`src/rtl/frac_div_scheduler.sv`:
```
// -----------------------------------------------------------------------------
// frac_div_scheduler
//   Sequencing controller for a fractional clock divider. Each output period
//   is either N or N+1 input cycles long. A first-order NUM/DEN phase
//   accumulator chooses between them, so the long-run divide ratio is
//   N + NUM/DEN. New ratios arrive through a valid/ready port, wait in a
//   shadow slot and are applied only at period boundaries (or while idle),
//   so the divided clock never glitches.
//
// Ports
//   clk, rst          system clock, asynchronous active-low reset
//   enable            level-sensitive run request
//   cfg_valid/ready   config handshake; ready means the shadow slot is empty
//   cfg_int           integer divide N (must be >= 2)
//   cfg_num, cfg_den  fractional part; den = 0 selects a pure integer divide
//   cfg_err           one-cycle pulse when an offered config is rejected
//   div_clk           divided clock, high for the first floor(L/2) cycles
//   div_pulse         one-cycle pulse on the first cycle of every period
//   seg_long          current period is N+1 cycles long
//   busy              controller is not idle
//   period_cnt        completed periods since reset
//
// Optional feature macro: FRAC_DIV_PERIOD_CNT_EN
//   defined   -> period_cnt counts completed periods (wraps at 2^32)
//   undefined -> period_cnt is tied to zero and the counter is absent
// -----------------------------------------------------------------------------
module frac_div_scheduler #(
  parameter int CNT_W = 8,
  parameter int ACC_W = 8
) (
  input  logic             clk,
  input  logic             rst,
  input  logic             enable,
  input  logic             cfg_valid,
  output logic             cfg_ready,
  input  logic [CNT_W-1:0] cfg_int,
  input  logic [ACC_W-1:0] cfg_num,
  input  logic [ACC_W-1:0] cfg_den,
  output logic             cfg_err,
  output logic             div_clk,
  output logic             div_pulse,
  output logic             seg_long,
  output logic             busy,
  output logic [31:0]      period_cnt
);

  typedef enum logic [1:0] {
    ST_IDLE = 2'd0,
    ST_LOAD = 2'd1,
    ST_RUN  = 2'd2
  } state_t;

  localparam logic [CNT_W:0]   LEN_ONE  = {{CNT_W{1'b0}}, 1'b1};
  localparam logic [CNT_W-1:0] CNT_ONE  = {{(CNT_W-1){1'b0}}, 1'b1};
  localparam logic [CNT_W-1:0] CNT_ZERO = {CNT_W{1'b0}};
  localparam logic [CNT_W-1:0] INT_MIN  = {{(CNT_W-2){1'b0}}, 2'b10};
  localparam logic [ACC_W-1:0] ACC_ZERO = {ACC_W{1'b0}};

  state_t           state_r, state_nx_s;
  logic [CNT_W-1:0] cnt_r, cnt_nx_s;
  logic [CNT_W:0]   len_r, len_nx_s;
  logic [ACC_W-1:0] acc_r, acc_nx_s;

  logic [CNT_W-1:0] act_int_r;
  logic [ACC_W-1:0] act_num_r, act_den_r;
  logic             sh_full_r;
  logic [CNT_W-1:0] sh_int_r;
  logic [ACC_W-1:0] sh_num_r, sh_den_r;

  logic cfg_err_r, div_clk_r, div_pulse_r, seg_long_r, busy_r;

  logic             xfer_s, cfg_bad_s, boundary_s, apply_s, start_s;
  logic [CNT_W-1:0] eff_int_s;
  logic [ACC_W-1:0] eff_num_s, eff_den_s, eff_acc_s, acc_start_s;
  logic [ACC_W:0]   sum_s;
  logic             long_s, long_nx_s;
  logic [CNT_W:0]   len_start_s;
  logic             div_clk_nx_s, div_pulse_nx_s, seg_long_nx_s, busy_nx_s;

  // Config handshake decode: a transfer happens whenever the slot is empty.
  always_comb begin
    xfer_s    = cfg_valid & ~sh_full_r;
    cfg_bad_s = (cfg_int < INT_MIN) |
                ((cfg_den != ACC_ZERO) & (cfg_num >= cfg_den));
  end

  // Last cycle of a running period.
  always_comb begin
    boundary_s = (state_r == ST_RUN) && ({1'b0, cnt_r} == (len_r - LEN_ONE));
  end

  // State register.
  always_ff @(posedge clk or negedge rst) begin
    if (!rst) begin
      state_r <= ST_IDLE;
    end else begin
      state_r <= state_nx_s;
    end
  end

  // Next-state logic.
  always_comb begin
    state_nx_s = state_r;
    case (state_r)
      ST_IDLE: begin
        if (enable) begin
          state_nx_s = ST_LOAD;
        end else begin
          state_nx_s = ST_IDLE;
        end
      end
      ST_LOAD: state_nx_s = ST_RUN;
      ST_RUN: begin
        if (boundary_s && !enable) begin
          state_nx_s = ST_IDLE;
        end else begin
          state_nx_s = ST_RUN;
        end
      end
      default: state_nx_s = ST_IDLE;
    endcase
  end

  // Period-start arithmetic. The shadow only reaches the datapath through
  // apply_s, which looks at the registered slot, so a config accepted in a
  // boundary cycle waits for the following boundary.
  always_comb begin
    apply_s = sh_full_r & ((state_r != ST_RUN) | boundary_s);
    start_s = (state_r == ST_LOAD) | (boundary_s & enable);
    if (apply_s) begin
      eff_int_s = sh_int_r;
      eff_num_s = sh_num_r;
      eff_den_s = sh_den_r;
    end else begin
      eff_int_s = act_int_r;
      eff_num_s = act_num_r;
      eff_den_s = act_den_r;
    end
    if (apply_s || (state_r == ST_LOAD)) begin
      eff_acc_s = ACC_ZERO;
    end else begin
      eff_acc_s = acc_r;
    end
    // One extra bit so acc + NUM never wraps before the compare.
    sum_s  = {1'b0, eff_acc_s} + {1'b0, eff_num_s};
    long_s = (eff_den_s != ACC_ZERO) && (sum_s >= {1'b0, eff_den_s});
    if (eff_den_s == ACC_ZERO) begin
      acc_start_s = eff_acc_s;
    end else if (long_s) begin
      acc_start_s = ACC_W'(sum_s - {1'b0, eff_den_s});
    end else begin
      acc_start_s = ACC_W'(sum_s);
    end
    if (long_s) begin
      len_start_s = {1'b0, eff_int_s} + LEN_ONE;
    end else begin
      len_start_s = {1'b0, eff_int_s};
    end
  end

  // Counter, length and accumulator next values.
  always_comb begin
    cnt_nx_s  = cnt_r;
    len_nx_s  = len_r;
    acc_nx_s  = acc_r;
    long_nx_s = seg_long_r;
    if (start_s) begin
      cnt_nx_s  = CNT_ZERO;
      len_nx_s  = len_start_s;
      acc_nx_s  = acc_start_s;
      long_nx_s = long_s;
    end else if (state_nx_s == ST_RUN) begin
      cnt_nx_s = cnt_r + CNT_ONE;
    end else begin
      cnt_nx_s  = CNT_ZERO;
      long_nx_s = 1'b0;
      if (apply_s) begin
        acc_nx_s = ACC_ZERO;
      end else begin
        acc_nx_s = acc_r;
      end
    end
  end

  // Output decode, computed from next-state values so the registered outputs
  // line up with the cycle they describe.
  always_comb begin
    busy_nx_s      = (state_nx_s != ST_IDLE);
    div_pulse_nx_s = start_s;
    div_clk_nx_s   = (state_nx_s == ST_RUN) &&
                     ({1'b0, cnt_nx_s} < {1'b0, len_nx_s[CNT_W:1]});
    if (state_nx_s == ST_RUN) begin
      seg_long_nx_s = long_nx_s;
    end else begin
      seg_long_nx_s = 1'b0;
    end
  end

  // Datapath registers.
  always_ff @(posedge clk or negedge rst) begin
    if (!rst) begin
      cnt_r <= CNT_ZERO;
      len_r <= {(CNT_W+1){1'b0}};
      acc_r <= ACC_ZERO;
    end else begin
      cnt_r <= cnt_nx_s;
      len_r <= len_nx_s;
      acc_r <= acc_nx_s;
    end
  end

  // Shadow slot and active ratio.
  always_ff @(posedge clk or negedge rst) begin
    if (!rst) begin
      sh_full_r <= 1'b0;
      sh_int_r  <= CNT_ZERO;
      sh_num_r  <= ACC_ZERO;
      sh_den_r  <= ACC_ZERO;
      act_int_r <= INT_MIN;
      act_num_r <= ACC_ZERO;
      act_den_r <= ACC_ZERO;
    end else begin
      if (apply_s) begin
        sh_full_r <= 1'b0;
        act_int_r <= sh_int_r;
        act_num_r <= sh_num_r;
        act_den_r <= sh_den_r;
      end else if (xfer_s && !cfg_bad_s) begin
        sh_full_r <= 1'b1;
        sh_int_r  <= cfg_int;
        sh_num_r  <= cfg_num;
        sh_den_r  <= cfg_den;
      end
    end
  end

  // Output registers.
  always_ff @(posedge clk or negedge rst) begin
    if (!rst) begin
      cfg_err_r   <= 1'b0;
      div_clk_r   <= 1'b0;
      div_pulse_r <= 1'b0;
      seg_long_r  <= 1'b0;
      busy_r      <= 1'b0;
    end else begin
      cfg_err_r   <= xfer_s & cfg_bad_s;
      div_clk_r   <= div_clk_nx_s;
      div_pulse_r <= div_pulse_nx_s;
      seg_long_r  <= seg_long_nx_s;
      busy_r      <= busy_nx_s;
    end
  end

  assign cfg_ready = ~sh_full_r;
  assign cfg_err   = cfg_err_r;
  assign div_clk   = div_clk_r;
  assign div_pulse = div_pulse_r;
  assign seg_long  = seg_long_r;
  assign busy      = busy_r;

`ifdef FRAC_DIV_PERIOD_CNT_EN
  logic [31:0] period_cnt_r;

  // Completed-period counter; wraps naturally at 2^32.
  always_ff @(posedge clk or negedge rst) begin
    if (!rst) begin
      period_cnt_r <= 32'd0;
    end else if (boundary_s) begin
      period_cnt_r <= period_cnt_r + 32'd1;
    end else begin
      period_cnt_r <= period_cnt_r;
    end
  end

  assign period_cnt = period_cnt_r;
`else
  assign period_cnt = 32'd0;
`endif

endmodule
```
`config.mk`:
```
export PLATFORM = ihp-sg13g2
export DESIGN_NAME = frac_div_scheduler
export DESIGN_NICKNAME = d
export VERILOG_FILES = /design/src/rtl/frac_div_scheduler.sv
export SDC_FILE = /design/constraint.sdc
export NUM_CORES = 1
export LEC_CHECK = 0
export CAP_MARGIN = 40
export CORE_ASPECT_RATIO = 1.2
export CORE_MARGIN = 24
export CORE_UTILIZATION = 40
export DETAILED_ROUTE_END_ITERATION = 8
export DONT_BUFFER_PORTS = 1
export GPL_TIMING_DRIVEN = 0
export SLEW_MARGIN = 20
export SYNTH_ARGS = -nofsm -noshare
export SYNTH_HDL_FRONTEND = slang
export SYNTH_SLANG_ARGS = --single-unit
export TNS_END_PERCENT = 30
```
`constraint.sdc`:
```
create_clock -name clk -period 4.5 [get_ports clk]
set_clock_uncertainty 0.1 [all_clocks]
set_input_delay 0.675 -clock clk [delete_from_list [all_inputs] [get_ports clk]]
set_output_delay 0.675 -clock clk [all_outputs]
set_load 0.01 [all_outputs]
```
# Yosys cells after proc, flatten, opt, wreduce, memory -nomap -nowiden

Cells that the tools add are included.
Widths: inputs -> output; s select.

Output and inout bits: 38
Word-level logic and storage cells: 79
Flip-flop bits (word level): 81
Input port bits: 28

$lt $le $gt $ge: 4
Add/sub/neg operators: 5
Bitwise logic cells: 10
Reduce and logical (&&, ||, !) cells: 17
Mux-type cells: 20
Equal/unequal tests: 6

Operators by type and width:

| cell                | number |
|---|---|
| $mux 8              | 11 |
| $mux 9              | 2 |
| $reduce_bool 8->1   | 2 |
| $add 8x1->9 const B | 1 |
| $add 8x8->9         | 1 |
| $eq 8x9->1          | 1 |
| $ge 9x8->1          | 1 |
| $sub 9x1->9 const B | 1 |
| $add 8x1->8 const B | 1 |
| $ge 8x8->1          | 1 |
| $logic_not 8->1     | 1 |
| $lt 8x2->1 const B  | 1 |
| $lt 8x8->1          | 1 |
| $sub 8x8->8         | 1 |
| $pmux 2 s3          | 1 |
| $reduce_bool 2->1   | 3 |
| $and 1x1->1         | 5 |
| $logic_and 1x1->1   | 5 |
| $mux 1              | 5 |
| $eq 2x2->1 const B  | 2 |
| $ne 2x2->1 const B  | 2 |
| $reduce_and 2->1    | 2 |
| $or 1x1->1          | 3 |
| $eq 2x1->1 const B  | 1 |
| 5 further kinds     | 7 |

# Longest topological paths before layout

Gate-level depths: netlist of run 1.

Word-level depth: 14
Mapped depth: 23
Depth with buffers taken out: 18

# Least setup slack after synthesis of run 1

OpenSTA, ideal clock, no wires.

Path type: reg2reg
Start: register len_r[1]
End: register div_clk_r, in the netlist div_clk
Data required time: 4.281 ns
Stages on the path, launching flop included: 22
Slack: 1.145 ns
Library setup time: 0.119 ns
Buffers on the path: 3
Clock period less this slack: 3.355 ns
Arrival: 3.137 ns
Cell sequence: dfrbpq_1 -> buf_8 -> nor4_2 -> xnor2_1 -> a221oi_1 -> or4_1 -> buf_4 -> a221oi_1 -> buf_8 -> mux2_1 -> xnor2_1 -> and2_1 -> a221oi_1 -> a221oi_1 -> o21ai_1 -> and3_2 -> o21ai_1 -> a221oi_1 -> a221oi_1 -> a221oi_1 -> a22oi_1 -> nand2_1

Longest elaborated chain between the ends: 14
Elaborated cells on any way between the ends: 27
Classes of those cells: 3 x add/sub; 2 x order compare; 2 x eq/ne; 10 x mux; 4 x bitwise; 6 x reduce/logical

RTL lines:

| item                     | RTL line | source |
|---|---|---|
| start: declaration       | 61       | `logic [CNT_W:0] len_r, len_nx_s;` |
| start signal: assignment | 203      | `len_r <= {(CNT_W+1){1'b0}};` |
| start signal: assignment | 207      | `len_r <= len_nx_s;` |
| $sub 9x1->9 (*)          | 89       | `boundary_s = (state_r == ST_RUN) && ({1'b0, cnt_r} == (len_r - LEN_ONE));` |
| $eq 8x9->1 (*)           | 89       |  |
| $logic_and 1x1->1 (*)    | 89       |  |
| $or 1x1->1               | 128      | `apply_s = sh_full_r & ((state_r != ST_RUN) \| boundary_s);` |
| $and 1x1->1              | 128      |  |
| $logic_or 1x1->1         | 139      | `if (apply_s \|\| (state_r == ST_LOAD)) begin` |
| $mux 8                   | 139      |  |
| $add 8x8->9              | 145      | `sum_s = {1'b0, eff_acc_s} + {1'b0, eff_num_s};` |
| $ge 9x8->1               | 146      | `long_s = (eff_den_s != ACC_ZERO) && (sum_s >= {1'b0, eff_den_s});` |
| $logic_and 1x1->1        | 146      |  |
| $mux 9                   | 154      | `if (long_s) begin` |
| $mux 9 (*)               | 167      | `if (start_s) begin` |
| named net len_nx_s[2]    | 61       |  |
| $lt 8x8->1 (*)           | 191      | `({1'b0, cnt_nx_s} < {1'b0, len_nx_s[CNT_W:1]});` |
| $logic_and 1x1->1 (*)    | 190      | `div_clk_nx_s = (state_nx_s == ST_RUN) &&` |
| named net div_clk_nx_s   | 78       | `logic div_clk_nx_s, div_pulse_nx_s, seg_long_nx_s, busy_nx_s;` |
| end signal: assignment   | 247      | `div_clk_r <= div_clk_nx_s;` |
| end: declaration         | 70       | `logic cfg_err_r, div_clk_r, div_pulse_r, seg_long_r, busy_r;` |

Mark *: on every way through the listed nets, which the timed path passes. The rest lies on a longest branch.
A chain may end at the register's enable or synchronous reset.

# Worst setup path in the final report of run 1

Start: register len_r[0]
End: register div_clk_r, in the netlist div_clk

The elaborated chain is that of the path after synthesis.

==> out/metrics.csv, run 1 <==
metric,value,unit
flop-to-flop setup slack,340,ps
Core Area,23470,um2
DR WL/cell,27.98,um
RD Place Congestion,0.5482,
WL Metal3,8.578,mm
Syn Area/Cell,15.32,um2
post-synth top area share,0.4139,
Max Buffers Root-to-Sink,2,
Most common cell on crit path,a221oi_1,
sequential share of the synthesized area,0.4139,
first-pass GRT wire length,30.74,mm
Yosys top cell by area,dfrbpq_1,
CP Capture Point,div_clk,
R2R Path Start,len_r[0],
Area Overhead vs Synth,12.60,%
Hold Worst Slack,214.9,ps
Cell Pwr Density,382.5,nW/um2
Syn. warnings,1,
post-layout minimum cycle time,4161,ps
Sw Share,0.3362,
simple-gate area share of the yosys netlist,0.2069,
"commonest non-fill, non-tap cells in the layout","dfrbpq_1 (81), buf_1 (74), nand2_1 (60)",
violated checks,max-fanout violations,
CTS Buf Count,17,
TritonRoute pass-1 iters,5,
most common library cell in the layout ignoring fill and taps,dfrbpq_1,
Critical Path Stages,22,
WP buf/inv,5,
sequential share of power,0.362,
Starting DRT DRC Count,347,
CTS sink cnt,81,
clock group share of total power,0.191,
outcome,"finished, violations left",
Layout Nets,724,
WL Metal2,10.40,mm
CP startpoint kind,flop,
Syn Inst Count,626,
Initial Util,0.4085,
Clock Root Buffer,buf_8,
worst reg2reg path depth,22,
Max Cap Violations,0,
period utilisation layout,0.9247,
IO Port Bufs,0,
# rows,44,
setup TNS,0,ps
total die area,41200,um2
HP Start,sh_num_r[6],
pre-CTS setup slack,-4.743,ps
WP data arrival,4230,ps
Via Count,4552,
fraction of layout cells with a size suffix above 1,0.05642,
Tapcells,0,
Final Hold Viols,0,
RR Endpoint,div_clk,
io pins,66,
Worst-Margin Slew,366.3,ps
RSZ-0062 raised after global routing,false,
pins over their fanout limit,1,
Routed Antenna Nets,0,
worst vdd ir,4.787,mV
DP HPWL,15.36,mm
Worst setup EP type,flop,
relative slew slack,0.8539,
Die X-Extent,189.3,um
crit-path cells,"nor4_2, xnor2_1, a221oi_1, or4_1, buf_4, a221oi_1, buf_8, buf_2, buf_16, buf_1, a22oi_1, or2_1, a221oi_1, a221oi_1, o21ai_1, and3_2, o21ai_1, a221oi_1, a221oi_1, a221oi_1, a22oi_1, nand2_1",
number of H-tree levels,4,
fin worst setup slack,338.7,ps
HP Class,reg2reg,
CTS tree,done,
clock latency at the later pin of the worst-skew pair,300,ps
family with the most delay on the worst path,compound AO/OA/AOI/OAI gates,
DR top layer,Metal4,
xor/xnor cell area share of the yosys netlist,0.07268,
worst setup path class,reg2reg,
die span in y,217.6,um
grt ovf,0,
Leakage,856.3,nW
Clock transition at path regs,30,ps
Psw,1.388,mW
main combinational cell family by area after synthesis,simple AND/OR/NAND/NOR gates,
dominant synthesized flop cell,dfrbpq_1,
Yosys cell types,37,
WL final,19.84,mm
CP max stage cell,a221oi_1,
Internal,2.740,mW
multiplexer area fraction after synthesis,0.1047,
global-route usage over all layers,0.06545,
required time of the critical path,4570,ps
wire length on Metal4,865,um
Comb power frac,0.446,
"Setup violations, final",0,
CP max stage delay,260,ps
number of antenna violations at the first check in global routing,0,
cell area after synthesis,9587,um2
Compound-Gate Fraction of Synth Area,0.1186,
Synth area leaders,"dfrbpq_1 (41%), mux2_1 (9.8%), nand2_1 (4.6%)",
CP max FO,8,
Seq cells post-synth,81,
Worst Setup SP,len_r[0],
# diodes,0,
DRC errors left,0,
hold_buf cts,0,
FMAX,0.2403,GHz
vias in the first global route,4472,
pin count of the biggest net entering global routing,82,
routed vias/inst,6.420,
Final Max Slew Viols,0,
flip-flops by register name, indices dropped and copies added, names as in the netlist:
name       flops
sh_den_r       8
cfg_err        1
act_int_r      8
busy           1
act_num_r      8
sh_full_r      1
seg_long       1
cnt_r          8
sh_num_r       8
len_r          9
state_r        2
sh_int_r       8
act_den_r      8
div_clk        1
div_pulse      1
acc_r          8
repair_timing:
action	in CTS	in global routing
pin swaps	1	2
gates cloned	0	0
setup buffers	1	4
setup endpoints to repair	1	11
gates resized for setup	0	3
power by group through the flow:
stage / clock network, mW / logic (mW) / registers, mW
floorplan: 0 / 1.46 / 1.46
global placement: 0 / 1.72 / 1.50
detailed placement: 0 / 1.80 / 1.51
CTS: 0.804 / 1.82 / 1.50
global route: 0.835 / 2.03 / 1.52
finish: 0.789 / 1.84 / 1.50
worst min-delay path by stage:
stage | endpoint | slack (ps) | cells past startpoint
final | sh_num_r[6] | 210 | 1
after floorplan | state_r[0] | 180 | 1
after global routing | sh_int_r[5] | 220 | 1
after global placement | state_r[0] | 190 | 1
after detailed placement | state_r[0] | 210 | 1
after CTS | sh_num_r[6] | 220 | 1
per-stage QoR:
step | power, mW | instance area [um2] | util | instances
global placement | 3.216 | 9812 | 0.4181 | 657
CTS | 4.122 | 10760 | 0.4584 | 705
floorplan | 2.916 | 9812 | - | 657
global route | 4.388 | 10800 | 0.4600 | 709
finish | 4.129 | 10800 | 0.4600 | 709
detailed placement | 3.307 | 9921 | 0.4227 | 672
cell families after synthesis:
group                  after synthesis
AO/OA/AOI/OAI                      109
multiplexers                        55
flip-flops                          81
other                                1
XOR/XNOR                            48
AND/OR/NAND/NOR                    225
buffers and inverters              107
cell usage after synthesis, drive strengths merged (16+ instances only):
cell and n:
a21oi 26, a221oi 17, a22oi 16, and2 17, buf 66, dfrbpq 81, inv 41, mux2 55
nand2 62, nor2 45, nor2b 16, o21ai 43, xnor2 30, xor2 18
layer usage:
metal	vias to the layer above	track usage
Metal5	-	0
Metal4	0	0.001498
Metal3	124	0.09949
Metal2	2132	0.1684
Metal1	2296	-
cell type report:
| type | count | area (um2) |
|---|---|---|
| clock buffer | 17 | 749.3 |
| tie | 32 | 232.2 |
| multi-input combinational | 437 | 4824 |
| clock inverter | 15 | 81.65 |
| buffer | 66 | 567.9 |
| sequential | 81 | 3968 |
| timing repair buffer | 20 | 148.8 |
| inverter | 41 | 223.2 |
| fill | 1386 | 12680 |
(Power assumes the default switching activity.)
==> run 2: changes to the inputs <==
--- a/config.mk
+++ b/config.mk
@@ -5,13 +5,15 @@
 export SDC_FILE = /design/constraint.sdc
 export NUM_CORES = 1
 export LEC_CHECK = 0
-export CAP_MARGIN = 40
+export CELL_PAD_IN_SITES_DETAIL_PLACEMENT = 1
+export CELL_PAD_IN_SITES_GLOBAL_PLACEMENT = 1
 export CORE_ASPECT_RATIO = 1.2
 export CORE_MARGIN = 24
 export CORE_UTILIZATION = 40
 export DETAILED_ROUTE_END_ITERATION = 8
 export DONT_BUFFER_PORTS = 1
 export GPL_TIMING_DRIVEN = 0
+export PLACE_DENSITY_LB_ADDON = 0.1
 export SLEW_MARGIN = 20
 export SYNTH_ARGS = -nofsm -noshare
 export SYNTH_HDL_FRONTEND = slang
==> run 2 against run 1 <==
Against the previous run:
- the run still ends with max-fanout violations unresolved
- largest cell class unchanged
- fmax shrank 1.2%
- sequential share of layout area hardly changed
- cell count increased by 0.14%
- critical path depth grew 4
- cell area up 0.12%
- worst hold slack lost 2.8 ps
- routed wire length increased by 8.8%
==> out/metrics.csv, run 2 (synthesis gave the netlist of run 1 again) <==
metric,value,unit
outcome,"finished, violations left",
number of H-tree levels,4,
Via Count,4467,
pre-CTS setup slack,-249.0,ps
required time of the critical path,4590,ps
Die X-Extent,189.3,um
global-route usage over all layers,0.07143,
pins over their fanout limit,1,
post-layout util,0.4605,
vias in the first global route,4789,
CTS tree,done,
WL final,21.59,mm
routed vias/inst,6.292,
Final Instance Area,10810,um2
clock latency at the later pin of the worst-skew pair,300,ps
fin worst setup slack,288.6,ps
hold_buf cts,0,
register area,3968,um2
RD Place Congestion,0.5279,
Placement Cell Area,9921,um2
Area Overhead vs Synth,12.74,%
post-layout minimum cycle time,4211,ps
# rows,44,
violated checks,max-fanout violations,
most common library cell in the layout ignoring fill and taps,dfrbpq_1,
WP data arrival,4300,ps
Layout Nets,725,
Clock transition at path regs,30,ps
# diodes,0,
Clock Root Buffer,buf_8,
Max Buffers Root-to-Sink,2,
first-pass GRT wire length,33.34,mm
DP HPWL,16.85,mm
DRC errors left,0,
die span in y,217.6,um
HP Class,reg2reg,
CTS sink cnt,81,
fillcell total,1639,
max reg flops,9,
Worst-Margin Slew,377.7,ps
FMAX,0.2375,GHz
relative slew slack,0.8494,
TritonRoute pass-1 iters,4,
number of antenna violations at the first check in global routing,0,
DR WL/cell,30.41,um
pin count of the biggest net entering global routing,82,
setup TNS,0,ps
worst setup path class,reg2reg,
Initial Util,0.4085,
"Setup violations, final",0,
Core Area,23470,um2
grt ovf,0,
Tapcells,0,
period utilisation layout,0.9359,
CTS Buf Count,17,
"commonest non-fill, non-tap cells in the layout","dfrbpq_1 (81), buf_1 (72), nand2_1 (60)",
Worst setup EP type,flop,
IO Port Bufs,0,
Final Hold Viols,0,
Biggest register,len_r,
total die area,41200,um2
CP max FO,8,
io pins,66,
Routed Antenna Nets,0,
Final Max Slew Viols,0,
Max Cap Violations,0,
Starting DRT DRC Count,268,
multi-input logic area,4824,um2
fraction of layout cells with a size suffix above 1,0.06056,
CP startpoint kind,flop,
[run 2: cell types whose count changed in the layout (fill, tap and decap cells not counted), sizes merged]
cell / delta
buf: +1
[run 2: stage by stage]
stage	instances	hold WS, ps
final	710	212.1
after global routing	710	228.6
after CTS	706	213.9
after detailed placement	672	202.3
after global placement	657	200.0
after floorplan	657	175.3
[run 2: final timing paths]
| check | cells past startpoint | from | to | slack, ps |
|---|---|---|---|---|
| setup / recovery | 26 | len_r[1] | div_clk | 290 |
| min in group asynchronous | 0 | rst | sh_den_r[7] | 390 |
| setup reg to reg | 26 | len_r[1] | div_clk | 290 |
| max in group asynchronous | 0 | rst | cnt_r[1] | 3870 |
| hold reg to reg | 1 | state_r[0] | state_r[0] | 210 |
| hold / removal | 1 | state_r[0] | state_r[0] | 210 |
[run 2: cell type report]
type | count | share of cell area
Inverter | 41 | 0.02065
Tie cell | 32 | 0.02149
Buffer | 66 | 0.05254
Clock inverter | 15 | 0.007554
Timing Repair Buffer | 21 | 0.01494
Sequential cell | 81 | 0.3671
Multi-Input combinational cell | 437 | 0.4464
Clock buffer | 17 | 0.06933
[run 2: worst max-delay path, stage by stage (launching register included)]
cell,delay [ps]
dfrbpq_1,180
buf_8,90
nor4_2,240
xnor2_1,150
a221oi_1,160
or4_1,230
buf_4,90
a221oi_1,140
buf_2,130
buf_8,80
buf_2,170
buf_16,120
buf_1,220
a22oi_1,170
or2_1,150
a221oi_1,270
a221oi_1,180
o21ai_1,150
buf_2,130
and3_2,160
o21ai_1,80
a221oi_1,220
o21ai_1,120
a221oi_1,150
buf_2,120
a22oi_1,70
nand2_1,40
[run 2: per-layer routing]
| metal | GRT usage | routed length, um | vias up |
|---|---|---|---|
| Metal2 | 0.1909 | 11920 | 2092 |
| Metal1 | - | - | 2295 |
| Metal5 | 0 | 15 | - |
| Metal3 | 0.1043 | 8868 | 77 |
| Metal4 | 0 | 785 | 3 |
[run 2: timing repair]
item | in CTS | in global routing
gates cloned | 0 | 0
setup endpoints to repair | 11 | 11
pin swaps | 1 | 3
resized for setup | 1 | 2
hold endpoints to repair | 0 | 0
setup buffers | 2 | 4
Power of run 2 is left out: the tool's default activity adds up to more than one toggle a clock period on the data nets, which glitch-free logic cannot reach.
==> run 3: changes to the inputs <==
--- a/config.mk
+++ b/config.mk
@@ -13,7 +13,7 @@
 export DETAILED_ROUTE_END_ITERATION = 8
 export DONT_BUFFER_PORTS = 1
 export GPL_TIMING_DRIVEN = 0
-export PLACE_DENSITY_LB_ADDON = 0.1
+export PLACE_DENSITY = 0.75
 export SLEW_MARGIN = 20
 export SYNTH_ARGS = -nofsm -noshare
 export SYNTH_HDL_FRONTEND = slang
==> run 3 against run 2 <==
Against the previous run:
- the run still ends with max-fanout violations unresolved
- largest cell class unchanged
- flip-flop and latch count did not move
- critical path depth decreased by 1
- core utilization hardly changed
- fmax is 0.75% lower
- critical endpoint unchanged
- register-to-register slack lost 30 ps
- first-iteration DRC count up 4.1%
- non-clock buffer count up 1
- worst hold slack gained 7.6 ps
- global-route usage shrank 0.11 points
- clock-buffer cell count unchanged
==> out/metrics.csv, run 3 (synthesis gave the netlist of run 1 again) <==
metric,value,unit
outcome,"finished, violations left",
violated checks,max-fanout violations,
Core Area,23470,um2
io pins,66,
family with the most delay on the worst path,buffers and inverters,
CP max stage cell,or4_1,
global-route usage over all layers,0.07037,
# diodes,0,
Die X-Extent,189.3,um
relative slew slack,0.8521,
max reg flops,9,
setup TNS,0,ps
required time of the critical path,4570,ps
WP data arrival,4320,ps
Final Max Slew Viols,0,
Final Hold Viols,0,
first-pass GRT wire length,32.96,mm
CP max FO,8,
WL final,21.36,mm
most common library cell in the layout ignoring fill and taps,dfrbpq_1,
WP buf/inv,10,
pre-CTS setup slack,-211.5,ps
Starting DRT DRC Count,279,
routed vias/inst,6.343,
Clock transition at path regs,30,ps
Clock Root Buffer,buf_8,
Initial Util,0.4085,
period utilisation layout,0.9429,
Worst-Margin Slew,370.8,ps
CP startpoint kind,flop,
CTS Buf Count,17,
number of H-tree levels,4,
total die area,41200,um2
CTS tree,done,
Final Instance Area,10820,um2
"Setup violations, final",0,
Max Cap Violations,0,
Layout Nets,726,
DP HPWL,16.51,mm
Worst setup EP type,flop,
Hold Worst Slack,219.7,ps
CP max stage delay,270,ps
post-layout minimum cycle time,4243,ps
FMAX,0.2357,GHz
grt ovf,0,
worst setup path class,reg2reg,
Area Overhead vs Synth,12.83,%
fin worst setup slack,256.8,ps
HP Class,reg2reg,
DRC errors left,0,
DR WL/cell,30.04,um
Routed Antenna Nets,0,
RD Place Congestion,0.5003,
pin count of the biggest net entering global routing,82,
# rows,44,
Tapcells,0,
TritonRoute pass-1 iters,4,
pins over their fanout limit,1,
Biggest register,len_r,
fraction of layout cells with a size suffix above 1,0.06188,
Via Count,4510,
clock latency at the later pin of the worst-skew pair,300,ps
die span in y,217.6,um
Most common cell on crit path,buf_2,
Placement Cell Area,9921,um2
IO Port Bufs,0,
RSZ-0062 raised after global routing,false,
"commonest non-fill, non-tap cells in the layout","dfrbpq_1 (81), buf_1 (72), nand2_1 (60)",
vias in the first global route,4788,
CTS sink cnt,81,
number of antenna violations at the first check in global routing,0,
Max Buffers Root-to-Sink,2,
==> run 3: cell count changes in the layout (fill, tap and decap cells not counted), sizes merged <==
cell and change:
buf +1
==> run 3: area by class of cell <==
type | count | area [um2]
Tie cell | 32 | 232.2
Sequential cell | 81 | 3968
Inverter | 41 | 223.2
Timing Repair Buffer | 22 | 170.6
Clock buffer | 17 | 749.3
Buffer | 66 | 567.9
Multi-Input combinational cell | 437 | 4824
Clock inverter | 15 | 81.65
Fill cell | 1632 | 12650
==> run 3: worst reg2reg max path: stages, from the launching register on <==
cell and delay (ps):
dfrbpq_1 190, buf_8 90, nor4_2 260, xnor2_1 150, a221oi_1 150, or4_1 230
buf_4 90, a221oi_1 150, buf_2 120, buf_8 80, buf_2 180, buf_16 130
buf_2 150, buf_2 150, buf_2 170, mux2_1 230, or4_1 270, o21ai_1 70
buf_2 120, and3_2 160, o21ai_1 80, a221oi_1 250, a221oi_1 140, a221oi_1 240
a22oi_1 120, nand2_1 70
==> run 3: metrics by stage <==
stage / instances / utilization
3_5_place_dp: 672 / 0.4227
4_1_cts: 707 / 0.4593
6_report: 711 / 0.4609
5_1_grt: 711 / 0.4609
3_3_place_gp: 657 / 0.4181
2_1_floorplan: 657 / -
==> run 3: path summary, 6_finish.rpt <==
path	from	endpoint	slack [ps]	cells past startpoint
min in group asynchronous	rst	sh_num_r[0]	380	0
worst min register to register	sh_num_r[7]	sh_num_r[7]	220	1
worst min-delay path	sh_num_r[7]	sh_num_r[7]	220	1
max in group asynchronous	rst	sh_int_r[4]	3850	0
worst max-delay path	len_r[1]	div_clk	260	25
worst max register to register	len_r[1]	div_clk	260	25
==> run 3: repair_timing <==
item	CTS	global route
gates resized for setup	1	3
endpoints found under the setup margin	11	11
setup buffers	3	4
hold buffers	0	0
pin swaps	2	2
==> run 3: layer usage <==
layer	up-vias	global-route usage	routed length [um]
Metal3	109	0.1040	8842
Metal5	-	0	0
Metal2	2103	0.1865	11740
Metal4	0	0	779
Metal1	2298	-	-
Power of run 3 is left out for the same reason.
